<file path="src/rtl/fetch_pkg.sv">
// Shared types and constants for the instruction fetch stage.
package fetch_pkg;

   localparam int unsigned INSTR_W = 32;
   localparam int unsigned PC_W    = 2 * INSTR_W;
   localparam logic [PC_W-1:0] PC_STEP = PC_W'(4);

   typedef enum logic [1:0] {
      REQ,
      WAIT,
      DISCARD
   } fetch_state_e;

   typedef struct packed {
      logic [PC_W-1:0]    pc;
      logic [INSTR_W-1:0] instr;
   } fetch_entry_t;

endpackage

</file>
<file path="src/rtl/fetch_if.sv">
// Fetch-stage bus: EX redirect, IF->ID buffer handshake and instruction-memory port.
interface fetch_if;
   import fetch_pkg::*;

   logic               redirect_valid;
   logic [PC_W-1:0]    redirect_pc;
   logic               id_ready;
   logic               fetch_valid;
   logic [PC_W-1:0]    pc_out;
   logic [INSTR_W-1:0] instr_out;
   logic               imem_req;
   logic [PC_W-1:0]    imem_addr;
   logic               imem_gnt;
   logic               imem_rvalid;
   logic [INSTR_W-1:0] imem_rdata;

   modport master (
      input  redirect_valid, redirect_pc, id_ready, imem_gnt, imem_rvalid, imem_rdata,
      output fetch_valid, pc_out, instr_out, imem_req, imem_addr
   );

   modport slave (
      output redirect_valid, redirect_pc, id_ready, imem_gnt, imem_rvalid, imem_rdata,
      input  fetch_valid, pc_out, instr_out, imem_req, imem_addr
   );

endinterface

</file>
<file path="src/rtl/fetch_queue.sv">
// Small synchronous FIFO of fetched {pc, instr} entries with a flush port.
module fetch_queue
   import fetch_pkg::*;
#(
   parameter  int unsigned DEPTH = 2,
   localparam int unsigned PTR_W = $clog2(DEPTH),
   localparam int unsigned CNT_W = PTR_W + 1
) (
   input  logic             clk,
   input  logic             rst_n,
   input  logic             push,
   input  logic             pop,
   input  logic             clear,
   input  fetch_entry_t     wdata,
   output fetch_entry_t     head,
   output logic             empty,
   output logic [CNT_W-1:0] count
);

   fetch_entry_t     mem [DEPTH];
   logic [PTR_W-1:0] wr_ptr;
   logic [PTR_W-1:0] rd_ptr;

   // Power-of-two depth lets the pointers wrap naturally.
   always_ff @(posedge clk or negedge rst_n) begin
      if (!rst_n) begin
         wr_ptr <= '0;
         rd_ptr <= '0;
         count  <= '0;
         for (int unsigned i = 0; i < DEPTH; i++) mem[i] <= '0;
      end else if (clear) begin
         wr_ptr <= '0;
         rd_ptr <= '0;
         count  <= '0;
      end else begin
         if (push) begin
            mem[wr_ptr] <= wdata;
            wr_ptr      <= wr_ptr + PTR_W'(1);
         end
         if (pop) rd_ptr <= rd_ptr + PTR_W'(1);
         count <= count + CNT_W'(push) - CNT_W'(pop);
      end
   end

   assign empty = (count == '0);
   assign head  = empty ? '0 : mem[rd_ptr];

endmodule

</file>
<file path="src/rtl/fetch_unit.sv">
// Instruction fetch stage: PC, single-outstanding imem requests, redirect handling
// and a fetch queue feeding the IF->ID buffer.
module fetch_unit
   import fetch_pkg::*;
#(
   parameter int unsigned  N          = INSTR_W,
   parameter logic [2*N-1:0] RESET_PC = '0,
   parameter int unsigned  FIFO_DEPTH = 2
) (
   input  logic clk,
   input  logic rst_n,
   fetch_if.master bus
);

   localparam int unsigned CNT_W = $clog2(FIFO_DEPTH) + 1;

   fetch_state_e     state_q, state_d;
   logic [PC_W-1:0]  fetch_pc_q, fetch_pc_d;
   logic [PC_W-1:0]  req_pc_q, req_pc_d;
   logic             push, pop, clear;
   logic             outstanding, credit, req;
   logic             empty;
   logic [CNT_W-1:0] count;
   fetch_entry_t     head;
   fetch_entry_t     wdata;

   // Credit covers queued entries plus the one in flight, so the queue never overflows.
   assign outstanding = (state_q != REQ);
   assign credit      = (32'(count) + 32'(outstanding)) < FIFO_DEPTH;
   assign req         = rst_n && (state_q == REQ) && credit;

   always_ff @(posedge clk or negedge rst_n) begin
      if (!rst_n) begin
         state_q    <= REQ;
         fetch_pc_q <= PC_W'(RESET_PC);
         req_pc_q   <= '0;
      end else begin
         state_q    <= state_d;
         fetch_pc_q <= fetch_pc_d;
         req_pc_q   <= req_pc_d;
      end
   end

   always_comb begin
      state_d    = state_q;
      fetch_pc_d = fetch_pc_q;
      req_pc_d   = req_pc_q;
      push       = 1'b0;
      case (state_q)
         REQ: begin
            if (req && bus.imem_gnt) begin
               state_d    = bus.redirect_valid ? DISCARD : WAIT;
               req_pc_d   = fetch_pc_q;
               fetch_pc_d = fetch_pc_q + PC_STEP;
            end
         end
         WAIT: begin
            if (bus.imem_rvalid) begin
               state_d = REQ;
               push    = !bus.redirect_valid;
            end else if (bus.redirect_valid) begin
               state_d = DISCARD;
            end
         end
         DISCARD: begin
            if (bus.imem_rvalid) state_d = REQ;
         end
         default: state_d = REQ;
      endcase
      // A redirect wins over the sequential increment.
      if (bus.redirect_valid) fetch_pc_d = {bus.redirect_pc[PC_W-1:2], 2'b00};
   end

   assign clear = bus.redirect_valid;
   assign pop   = !empty && bus.id_ready && !bus.redirect_valid;
   assign wdata = '{pc: req_pc_q, instr: bus.imem_rdata};

   fetch_queue #(.DEPTH(FIFO_DEPTH)) u_queue (
      .clk   (clk),
      .rst_n (rst_n),
      .push  (push),
      .pop   (pop),
      .clear (clear),
      .wdata (wdata),
      .head  (head),
      .empty (empty),
      .count (count)
   );

   assign bus.fetch_valid = !empty;
   assign bus.pc_out      = head.pc;
   assign bus.instr_out   = head.instr;
   assign bus.imem_req    = req;
   assign bus.imem_addr   = rst_n ? fetch_pc_q : '0;

endmodule

</file>
<file path="src/flat_wrapper.sv">
// flat-port wrapper written by rule: the top's interface ports become plain ports
module fetch_unit_flat import fetch_pkg::*;
#(
   parameter int unsigned  N          = INSTR_W,
   parameter logic [2*N-1:0] RESET_PC = '0,
   parameter int unsigned  FIFO_DEPTH = 2
)
  (clk, rst_n, bus_redirect_valid, bus_redirect_pc, bus_id_ready, bus_imem_gnt, bus_imem_rvalid, bus_imem_rdata, bus_fetch_valid, bus_pc_out, bus_instr_out, bus_imem_req, bus_imem_addr);
  fetch_if bus_i ();
  input  logic clk;
  input  logic rst_n;
  input wire logic [$bits(bus_i.redirect_valid)-1:0] bus_redirect_valid;
  input wire logic [$bits(bus_i.redirect_pc)-1:0] bus_redirect_pc;
  input wire logic [$bits(bus_i.id_ready)-1:0] bus_id_ready;
  input wire logic [$bits(bus_i.imem_gnt)-1:0] bus_imem_gnt;
  input wire logic [$bits(bus_i.imem_rvalid)-1:0] bus_imem_rvalid;
  input wire logic [$bits(bus_i.imem_rdata)-1:0] bus_imem_rdata;
  output wire logic [$bits(bus_i.fetch_valid)-1:0] bus_fetch_valid;
  output wire logic [$bits(bus_i.pc_out)-1:0] bus_pc_out;
  output wire logic [$bits(bus_i.instr_out)-1:0] bus_instr_out;
  output wire logic [$bits(bus_i.imem_req)-1:0] bus_imem_req;
  output wire logic [$bits(bus_i.imem_addr)-1:0] bus_imem_addr;
  assign bus_i.redirect_valid = bus_redirect_valid;
  assign bus_i.redirect_pc = bus_redirect_pc;
  assign bus_i.id_ready = bus_id_ready;
  assign bus_i.imem_gnt = bus_imem_gnt;
  assign bus_i.imem_rvalid = bus_imem_rvalid;
  assign bus_i.imem_rdata = bus_imem_rdata;
  assign bus_fetch_valid = bus_i.fetch_valid;
  assign bus_pc_out = bus_i.pc_out;
  assign bus_instr_out = bus_i.instr_out;
  assign bus_imem_req = bus_i.imem_req;
  assign bus_imem_addr = bus_i.imem_addr;
  fetch_unit #(.N(N), .RESET_PC(RESET_PC), .FIFO_DEPTH(FIFO_DEPTH)) u_core (.clk(clk), .rst_n(rst_n), .bus(bus_i));
endmodule
</file>
<file path="config.mk">
export PLATFORM = ihp-sg13g2
export DESIGN_NAME = fetch_unit_flat
export DESIGN_NICKNAME = d
export VERILOG_FILES = /design/src/rtl/fetch_pkg.sv /design/src/rtl/fetch_if.sv /design/src/rtl/fetch_queue.sv /design/src/rtl/fetch_unit.sv /design/src/flat_wrapper.sv
export SDC_FILE = /design/constraint.sdc
export NUM_CORES = 1
export LEC_CHECK = 0
export ABC_CLOCK_PERIOD_IN_PS = 1800
export BUFFER_PORTS_ARGS = -buffer_cell sg13g2_buf_2
export CORE_MARGIN = 20
export CORE_UTILIZATION = 35
export DETAILED_ROUTE_END_ITERATION = 8
export PLACE_DENSITY_LB_ADDON = 0.3
export SETUP_SLACK_MARGIN = 0.4
export SYNTH_ARGS = -nofsm -noshare
export SYNTH_HDL_FRONTEND = slang
export SYNTH_SLANG_ARGS = --single-unit
</file>
<file path="constraint.sdc">
create_clock -name clk -period 1.8 [get_ports clk]
set_input_delay 0.09 -clock clk [delete_from_list [all_inputs] [get_ports clk]]
set_output_delay 0.09 -clock clk [all_outputs]
set_load 0.005 [all_outputs]
</file>
# Yosys cells after proc, flatten, opt, wreduce, memory -nomap -nowiden
# Cells that the tools add are included.
# classes
n_addsub	6
magnitude_cmp	4
eq_ne	5
n_mux	24
n_bitwise	3
n_reduce_logical	19
# op_table
cell	n
$mux 96	5
$mux 64	4
$bwmux 192	1
$demux 96 s1	1
$add 64x3->64 const B	1
$lt 32x2->1 const B	1
$mux 2	6
$reduce_bool 2->1	5
$logic_and 1x1->1	6
$mux 1	6
$pmux 2 s3	1
$reduce_and 2->1	3
$ge 2x2->1 const B	2
$logic_not 2->1	2
$ne 2x2->1 const B	2
$not 1->2	2
$add 2x1->3	1
$ne 3x3->1 const B	1
$reduce_and 3->1	1
$add 1x1->1 const B	2
$add 2x1->2	1
$eq 2x1->1 const B	1
$eq 2x2->1 const B	1
$logic_not 1->1	2
other kinds (3)	3
# totals
regBits	326
in_bits	102
output_inout_bits	162
elab_cells	71

# Logic depth before layout (Yosys ltp)
# Gate-level depths: netlist of the first run.
# depth
word_depth	8
ltp_mapped	10
depth_no_buf	6

# Hierarchy
# From an unflattened synthesis of the first run, not the netlist that was laid out.
# unflattened
hier_cells	1406
area_unflattened_um2	28328.2
# modules_own_cells
module	instances	cells_each	area_each_um2	seq_area_each_um2
fetch_queue	1	750	16531.0	9601.8
fetch_unit	1	656	11797.2	6172.6

# Least setup slack after synthesis of the first run
# No wires, ideal clock.
# synth_timing
path_type	reg2reg
start	register u_core.fetch_pc_q[3]
end	register u_core.fetch_pc_q[31]
setup_ns	0.128
arrival_ns	1.293
required_time_ns	1.672
slack_ns	0.379
stages_incl_launch_ff	10
n_path_buf	3
synth_period_minus_slack_ns	1.421
path_cell_list	dfrbpq_1 buf_4 and4_1 and4_1 buf_8 and4_1 buf_2 nand4_1 xor2_1 o21ai_1
# synth_via
elab_chain_cells	4
# synth_rtl
element	line_no	text
start: declaration	fetch_unit.sv:18	logic [PC_W-1:0] fetch_pc_q, fetch_pc_d;
start signal: assignment	fetch_unit.sv:35	fetch_pc_q <= PC_W'(RESET_PC);
start signal: assignment	fetch_unit.sv:39	fetch_pc_q <= fetch_pc_d;
$add 64x3->64	fetch_unit.sv:54	fetch_pc_d = fetch_pc_q + PC_STEP;
$mux 64	fetch_unit.sv:51	if (req && bus.imem_gnt) begin
$mux 64	fetch_unit.sv:49	case (state_q)
$mux 64	fetch_unit.sv:71	if (bus.redirect_valid) fetch_pc_d = {bus.redirect_pc[PC_W-1:2], 2'b00};
# No other way between the ends. The select of a mux whose other input is x is not followed.
# A chain may end at the register's enable or synchronous reset.

# Worst setup path after layout of the first run
# layout_timing
start	register u_core.fetch_pc_q[27]
end	register u_core.fetch_pc_q[41]
# The elaborated chain is that of the path after synthesis.

==> metrics.cfg, run 1 <==
[outcome]
status=completed

[route]
detail_route.wl_per_cell_um=31.4
metal4WireLength_um=643
metal3_length_um=29200
metal2Wirelength_um=30600
drc_errors=0
totalWireLength_um=60400
top_layer_used=Metal5
drt_iter0_drc=510
viasPerCell=5.90
firstDrtPassIters=4
vias=11360
drtAntennaViolNets=0

[layout]
diodes=0
synthToLayoutAreaGrowth_pct=28.7
final_util=0.458
postLayoutCellArea_um2=35300
finalNetCount=2027
drive_gt1_frac=0.246

[global_route]
grt_overflow=0
grt_usage=0.0757
grt_pass1_wl_um=90300
grt_pass1_vias=12342
grt_max_degree=9
antenna_found_initial=0

[clock_network]
cts_tree=built
clock_latency_ns=0.27
cts-root-buf=buf_16
clockBufferDepth=3
numCtsBuffers=49
cts.sinks=318
htree_levels=3
clk_pin_slew_worst_paths_ns=0.02

[logic_synthesis]
ys_ff_latch=318
synth-xor-area-share=0.0344
yosys.area.top_type_share=0.568
synth_cells=1386
synth_compound_area_frac=0.0571
synth_mux_area_frac=0.159
synth_cell_type_count=29
synth_area_leader_cell=dfrbpq_1
synth-main-ff-cell=dfrbpq_1
synthTopCellsByArea=dfrbpq_1 (57%), mux2_1 (16%), nand2_1 (4.9%)
yosysMostFrequentCell=dfrbpq_1
syn_area_um2=27400
syn_area_per_cell_um2=19.8
synth_comb_area_leader=multiplexers
yosysWarnings=1
synth_common_cells=dfrbpq_1 (318), mux2_1 (240), nand2_1 (185)
synth-simple-area-share=0.140
synth-seq-area-share=0.568

[timing]
drv_fanout=0
worstMarginPinSlew_ns=0.276
report.final.slew_viol_count=0
finalSetupTns_ns=0
finalSetupViolCount=0
fin_skew_ns=0.00494
hold_ws_ns=0.0478
period_share=0.882
hold_viol=0
fmax_ghz=0.630
fin_crit_ns=1.59
rsz0062_at_grt=yes
relSlewSlack=0.890

[worst_hold_path]
hold_class=in -> reg
worst_hold_path.num_cells=2

[die]
die_area_um2=102000
die_w_um=320
pin_count=264
die_y_um=320
rows=73
start_util=0.356
fp.coreArea_um2=77100
taps=0

[power_and_ir_drop]
switching_power_mw=3.38
swShare=0.170
finalPower_mw=19.9
clkPwrFrac=0.304
power_density_nw_per_um2=563
p_leak_nw=2890
ir_worst_vdd_mv=8.39
p_seq_frac=0.603
combPwrFrac=0.093
internal-power_mw=16.5

[placed_design]
globalplace.congestion=0.559
hpwlAfterDp_um=45600
placed_area_um2=30400
port_buffers=257

[setup_path]
critPathRequiredTime_ns=1.95
path_class=reg -> reg
critPathMaxFanout=6
worstPathArrival_ns=1.73
r2r_cells=10
startpoint_type=flip-flop
crit_path_end_kind=flip-flop

[job]
maxCapViolCount=0

[placed cells by master (no fill, tap or decap), types with 2 or more instances in the layout]
cell,synthesis,final
buf_4,2,21
and4_2,0,5
nor3_1,17,2
nor2_2,0,9
dlygate4sd3_1,0,92
a21oi_2,0,9
and4_1,8,3
dfrbpq_2,0,10
nor4_2,3,8
or2_1,3,3
nand2b_1,95,95
nand2_2,0,7
a21oi_1,96,87
nand3_1,17,17
inv_1,19,19
buf_8,7,25
nor2_1,24,15
nand4_1,19,19
xor2_1,26,26
o21ai_1,74,74
xnor2_1,39,39
nand2_1,185,178
mux2_1,240,240
dfrbpq_1,318,308
and2_1,68,68
nor3_2,1,16
buf_2,17,311
buf_16,0,49
buf_1,95,157
tielo,1,4
[critical path, stage by stage (launching register included)]
cell	delay [ns]
dfrbpq_1	0.24
nand4_1	0.15
buf_4	0.12
nor4_2	0.20
nand4_1	0.21
buf_8	0.14
buf_1	0.08
buf_8	0.09
nor3_2	0.08
xnor2_1	0.11
o21ai_1	0.06
[routing by layer]
layer	track usage	vias up
Metal5	0	-
Metal4	0.000875	2
Metal3	0.132	94
Metal2	0.174	5269
Metal1	-	5995
[flip-flops by register name (all words and copies together), names as in the netlist]
register               cells
u_core.u_queue.wr_ptr      1
u_core.u_queue.mem       188
u_core.state_q             2
u_core.u_queue.count       2
u_core.req_pc_q           62
u_core.u_queue.rd_ptr      1
u_core.fetch_pc_q         62
[cell type report]
type                       count  area (um^2)
fill                        4354        41800
sequential                   318        15600
multi-input combinational    927        11000
timing repair buffer         606         6360
clock buffer                  49         2220
inverter                      19          103
tie                            4         29.0
clock inverter                 1         7.26
[worst paths after layout]
kind	startpoint	to	slack, ns
max	u_core.fetch_pc_q[27]	u_core.fetch_pc_q[41]	0.21
min	bus_imem_rdata[21]	u_core.u_queue.mem[21]	0.05
max reg2reg	u_core.fetch_pc_q[27]	u_core.fetch_pc_q[41]	0.21
min reg2reg	u_core.req_pc_q[59]	u_core.req_pc_q[59]	0.30
max in group asynchronous	rst_n	u_core.u_queue.mem[57]	0.66
min in group asynchronous	rst_n	u_core.req_pc_q[14]	0.17
[stage by stage]
| step | setup WS, ns | std cells |
|---|---|---|
| floorplan | 0.413 | 1389 |
| global placement | -0.0360 | 1731 |
| detailed placement | -0.0243 | 1731 |
| CTS | 0.245 | 1910 |
| global route | 0.0684 | 1924 |
| finish | 0.212 | 1924 |
[power groups by stage]
stage                     clock network (mW)  logic [mW]  registers, mW
after floorplan                            0        1.21           11.8
after global placement                     0        1.64           12.0
after detailed placement                   0        1.66           12.1
after CTS                               6.13        1.83           12.0
after global routing                    6.38        2.04           12.1
final                                   6.05        1.85           12.0
[cell families (layout without fill, tap and decap cells)]
| logic type | after synthesis | in the layout |
|---|---|---|
| xor gates and xnor gates | 65 | 65 |
| DFF | 318 | 318 |
| AOI/OAI and AO/OA | 172 | 172 |
| other | 1 | 4 |
| buffers and inverters | 140 | 675 |
| and+or+nand+nor | 450 | 450 |
| muxes | 240 | 240 |
[what timing repair did]
item,4_1_cts,5_1_grt
hold endpoints to repair,122,0
gates resized for setup,90,61
pin swaps,35,11
setup buffers,37,14
endpoints found under the setup margin,359,280
hold buffers,92,0
Note: power is estimated with default switching activity, not from simulation.
==> run 2, diff against run 1 <==
Settings changed: CORE_ASPECT_RATIO set to 1.1.
==> run 2 against run 1 <==
Net effect: routed wire length decreased by 1.4%; setup slack gained 0.050 ns; non-clock buffer count shrank 13; clock skew up 0.0012 ns; flip-flop and latch count unchanged; final cell count decreased by 0.68%; global-route usage shrank 0.18 points; sequential power about the same; fmax up 3.2%; critical path depth down 3; total power fell by 0.26%; largest power group unchanged.
==> metrics.cfg, run 2 (same netlist as run 1, synthesis figures left out) <==
[outcome]
status=completed

[clock_network]
cts.sinks=318
clockBufferDepth=3
clk_pin_slew_worst_paths_ns=0.02
cts_tree=built
numCtsBuffers=49
clock_latency_ns=0.27
htree_levels=3
cts-root-buf=buf_16

[timing]
worstMarginPinSlew_ns=0.257
period_share=0.854
report.final.slew_viol_count=0
drv_fanout=0
hold_viol=0
relSlewSlack=0.897
rsz0062_at_grt=yes
fmax_ghz=0.650
fin_skew_ns=0.00613
fin_crit_ns=1.54
finalSetupViolCount=0
finalSetupTns_ns=0

[die]
rows=76
pin_count=264
taps=0
die_area_um2=102000
die_y_um=334
start_util=0.359
die_w_um=307
fp.coreArea_um2=76500

[worst_hold_path]
hold_class=in -> reg

[route]
detail_route.wl_per_cell_um=31.2
drtAntennaViolNets=0
viasPerCell=5.89
drt_iter0_drc=480
firstDrtPassIters=4
totalWireLength_um=59600
vias=11262
drc_errors=0

[layout]
diodes=0
reg_top3=u_core.u_queue.mem (188), u_core.fetch_pc_q (62), u_core.req_pc_q (62)
final_cell_mix=dfrbpq_1 (309), buf_2 (307), mux2_1 (240)
final_cells=1911
final_common_cell=dfrbpq_1
largest_register_ff_count=188
synthToLayoutAreaGrowth_pct=27.7
drive_gt1_frac=0.231
finalNetCount=2014
largest-register=u_core.u_queue.mem

[setup_path]
worstPathArrival_ns=1.67
crit_path_end_kind=flip-flop
critPathRequiredTime_ns=1.93
startpoint_type=flip-flop
critPathMaxFanout=8
path_class=reg -> reg

[global_route]
grt_usage=0.0739
grt_overflow=0
grt_max_degree=9
grt_pass1_wl_um=88900
grt_pass1_vias=12243
antenna_found_initial=0

[placed_design]
hpwlAfterDp_um=45800
globalplace.congestion=0.541
dp.cells=1740
port_buffers=257

[power_and_ir_drop]
power_density_nw_per_um2=566
p_leak_nw=2870
ir_worst_vdd_mv=6.08

[job]
maxCapViolCount=0

[run 2: cell count changes in the layout (fill, tap and decap cells not counted), moves of 3 or more]
cell	previous run	this run
nor2_2	9	6
buf_2	311	307
buf_8	25	17
a21oi_2	9	1
a21oi_1	87	95
nand2_2	7	4
nor2_1	15	18
buf_4	21	17
nand2_1	178	181
[run 2: routing by layer]
metal   track usage  vias to the layer above  part of all wire  wire (um)
Metal5            0                        -                 0          0
Metal4     0.000373                        0            0.0094        561
Metal3        0.124                       86              0.46      27600
Metal2        0.177                     5208              0.53      31400
Metal1            -                     5968                 -          -
[run 2: report_power, final]
group | switching [mW] | total [mW] | internal [mW]
combinational | 0.709 | 1.83 | 1.12
sequential | 0.570 | 12.0 | 11.4
clock | 2.06 | 6.03 | 3.96
total | 3.34 | 19.8 | 16.5
[run 2: path summary, 6_finish.rpt]
kind	startpoint	endpoint	slack, ns	cells after the start
setup reg to reg	u_core.fetch_pc_q[5]	u_core.fetch_pc_q[27]	0.26	7
max in group asynchronous	rst_n	u_core.u_queue.wr_ptr	0.53	7
hold reg to reg	u_core.req_pc_q[51]	u_core.req_pc_q[51]	0.29	2
min in group asynchronous	rst_n	u_core.u_queue.mem[119]	0.32	2
setup / recovery	u_core.fetch_pc_q[5]	u_core.fetch_pc_q[27]	0.26	7
hold / removal	bus_redirect_valid	u_core.u_queue.wr_ptr	0.03	2
[run 2: final cells by class]
cell class,instances,area [um^2]
fill,4338,41500
sequential,318,15600
multi-input combinational,927,10900
timing repair buffer,593,6160
clock buffer,49,2220
inverter,19,103
tie,4,29.0
clock inverter,1,7.26
[run 2: what timing repair did]
action / in CTS / in global routing
pin swaps: 22 / 19
setup endpoints to repair: 181 / 176
resized for setup: 58 / 43
endpoints found under the hold margin: 120 / 1
setup buffers: 18 / 12
hold buffers: 90 / 1
[run 2: critical path, cell delays in order, from the launching register on]
cell,delay (ns)
dfrbpq_2,0.19
and4_2,0.21
and4_2,0.25
and4_2,0.32
buf_8,0.12
nand3_1,0.09
xor2_1,0.12
o21ai_1,0.10
[run 2: metrics by stage]
step	power (mW)	util	area (um^2)	worst slack [ns]	hold slack [ns]
6_report	19.8	0.458	35000	0.262	0.0314
5_1_grt	20.4	0.458	35000	0.133	0.000128
4_1_cts	19.9	0.453	34700	0.201	-0.0208
3_5_place_dp	13.7	0.400	30600	-0.0431	0.260
3_3_place_gp	13.7	0.400	30600	-0.0489	0.256
2_1_floorplan	13.0	-	27500	0.413	0.186
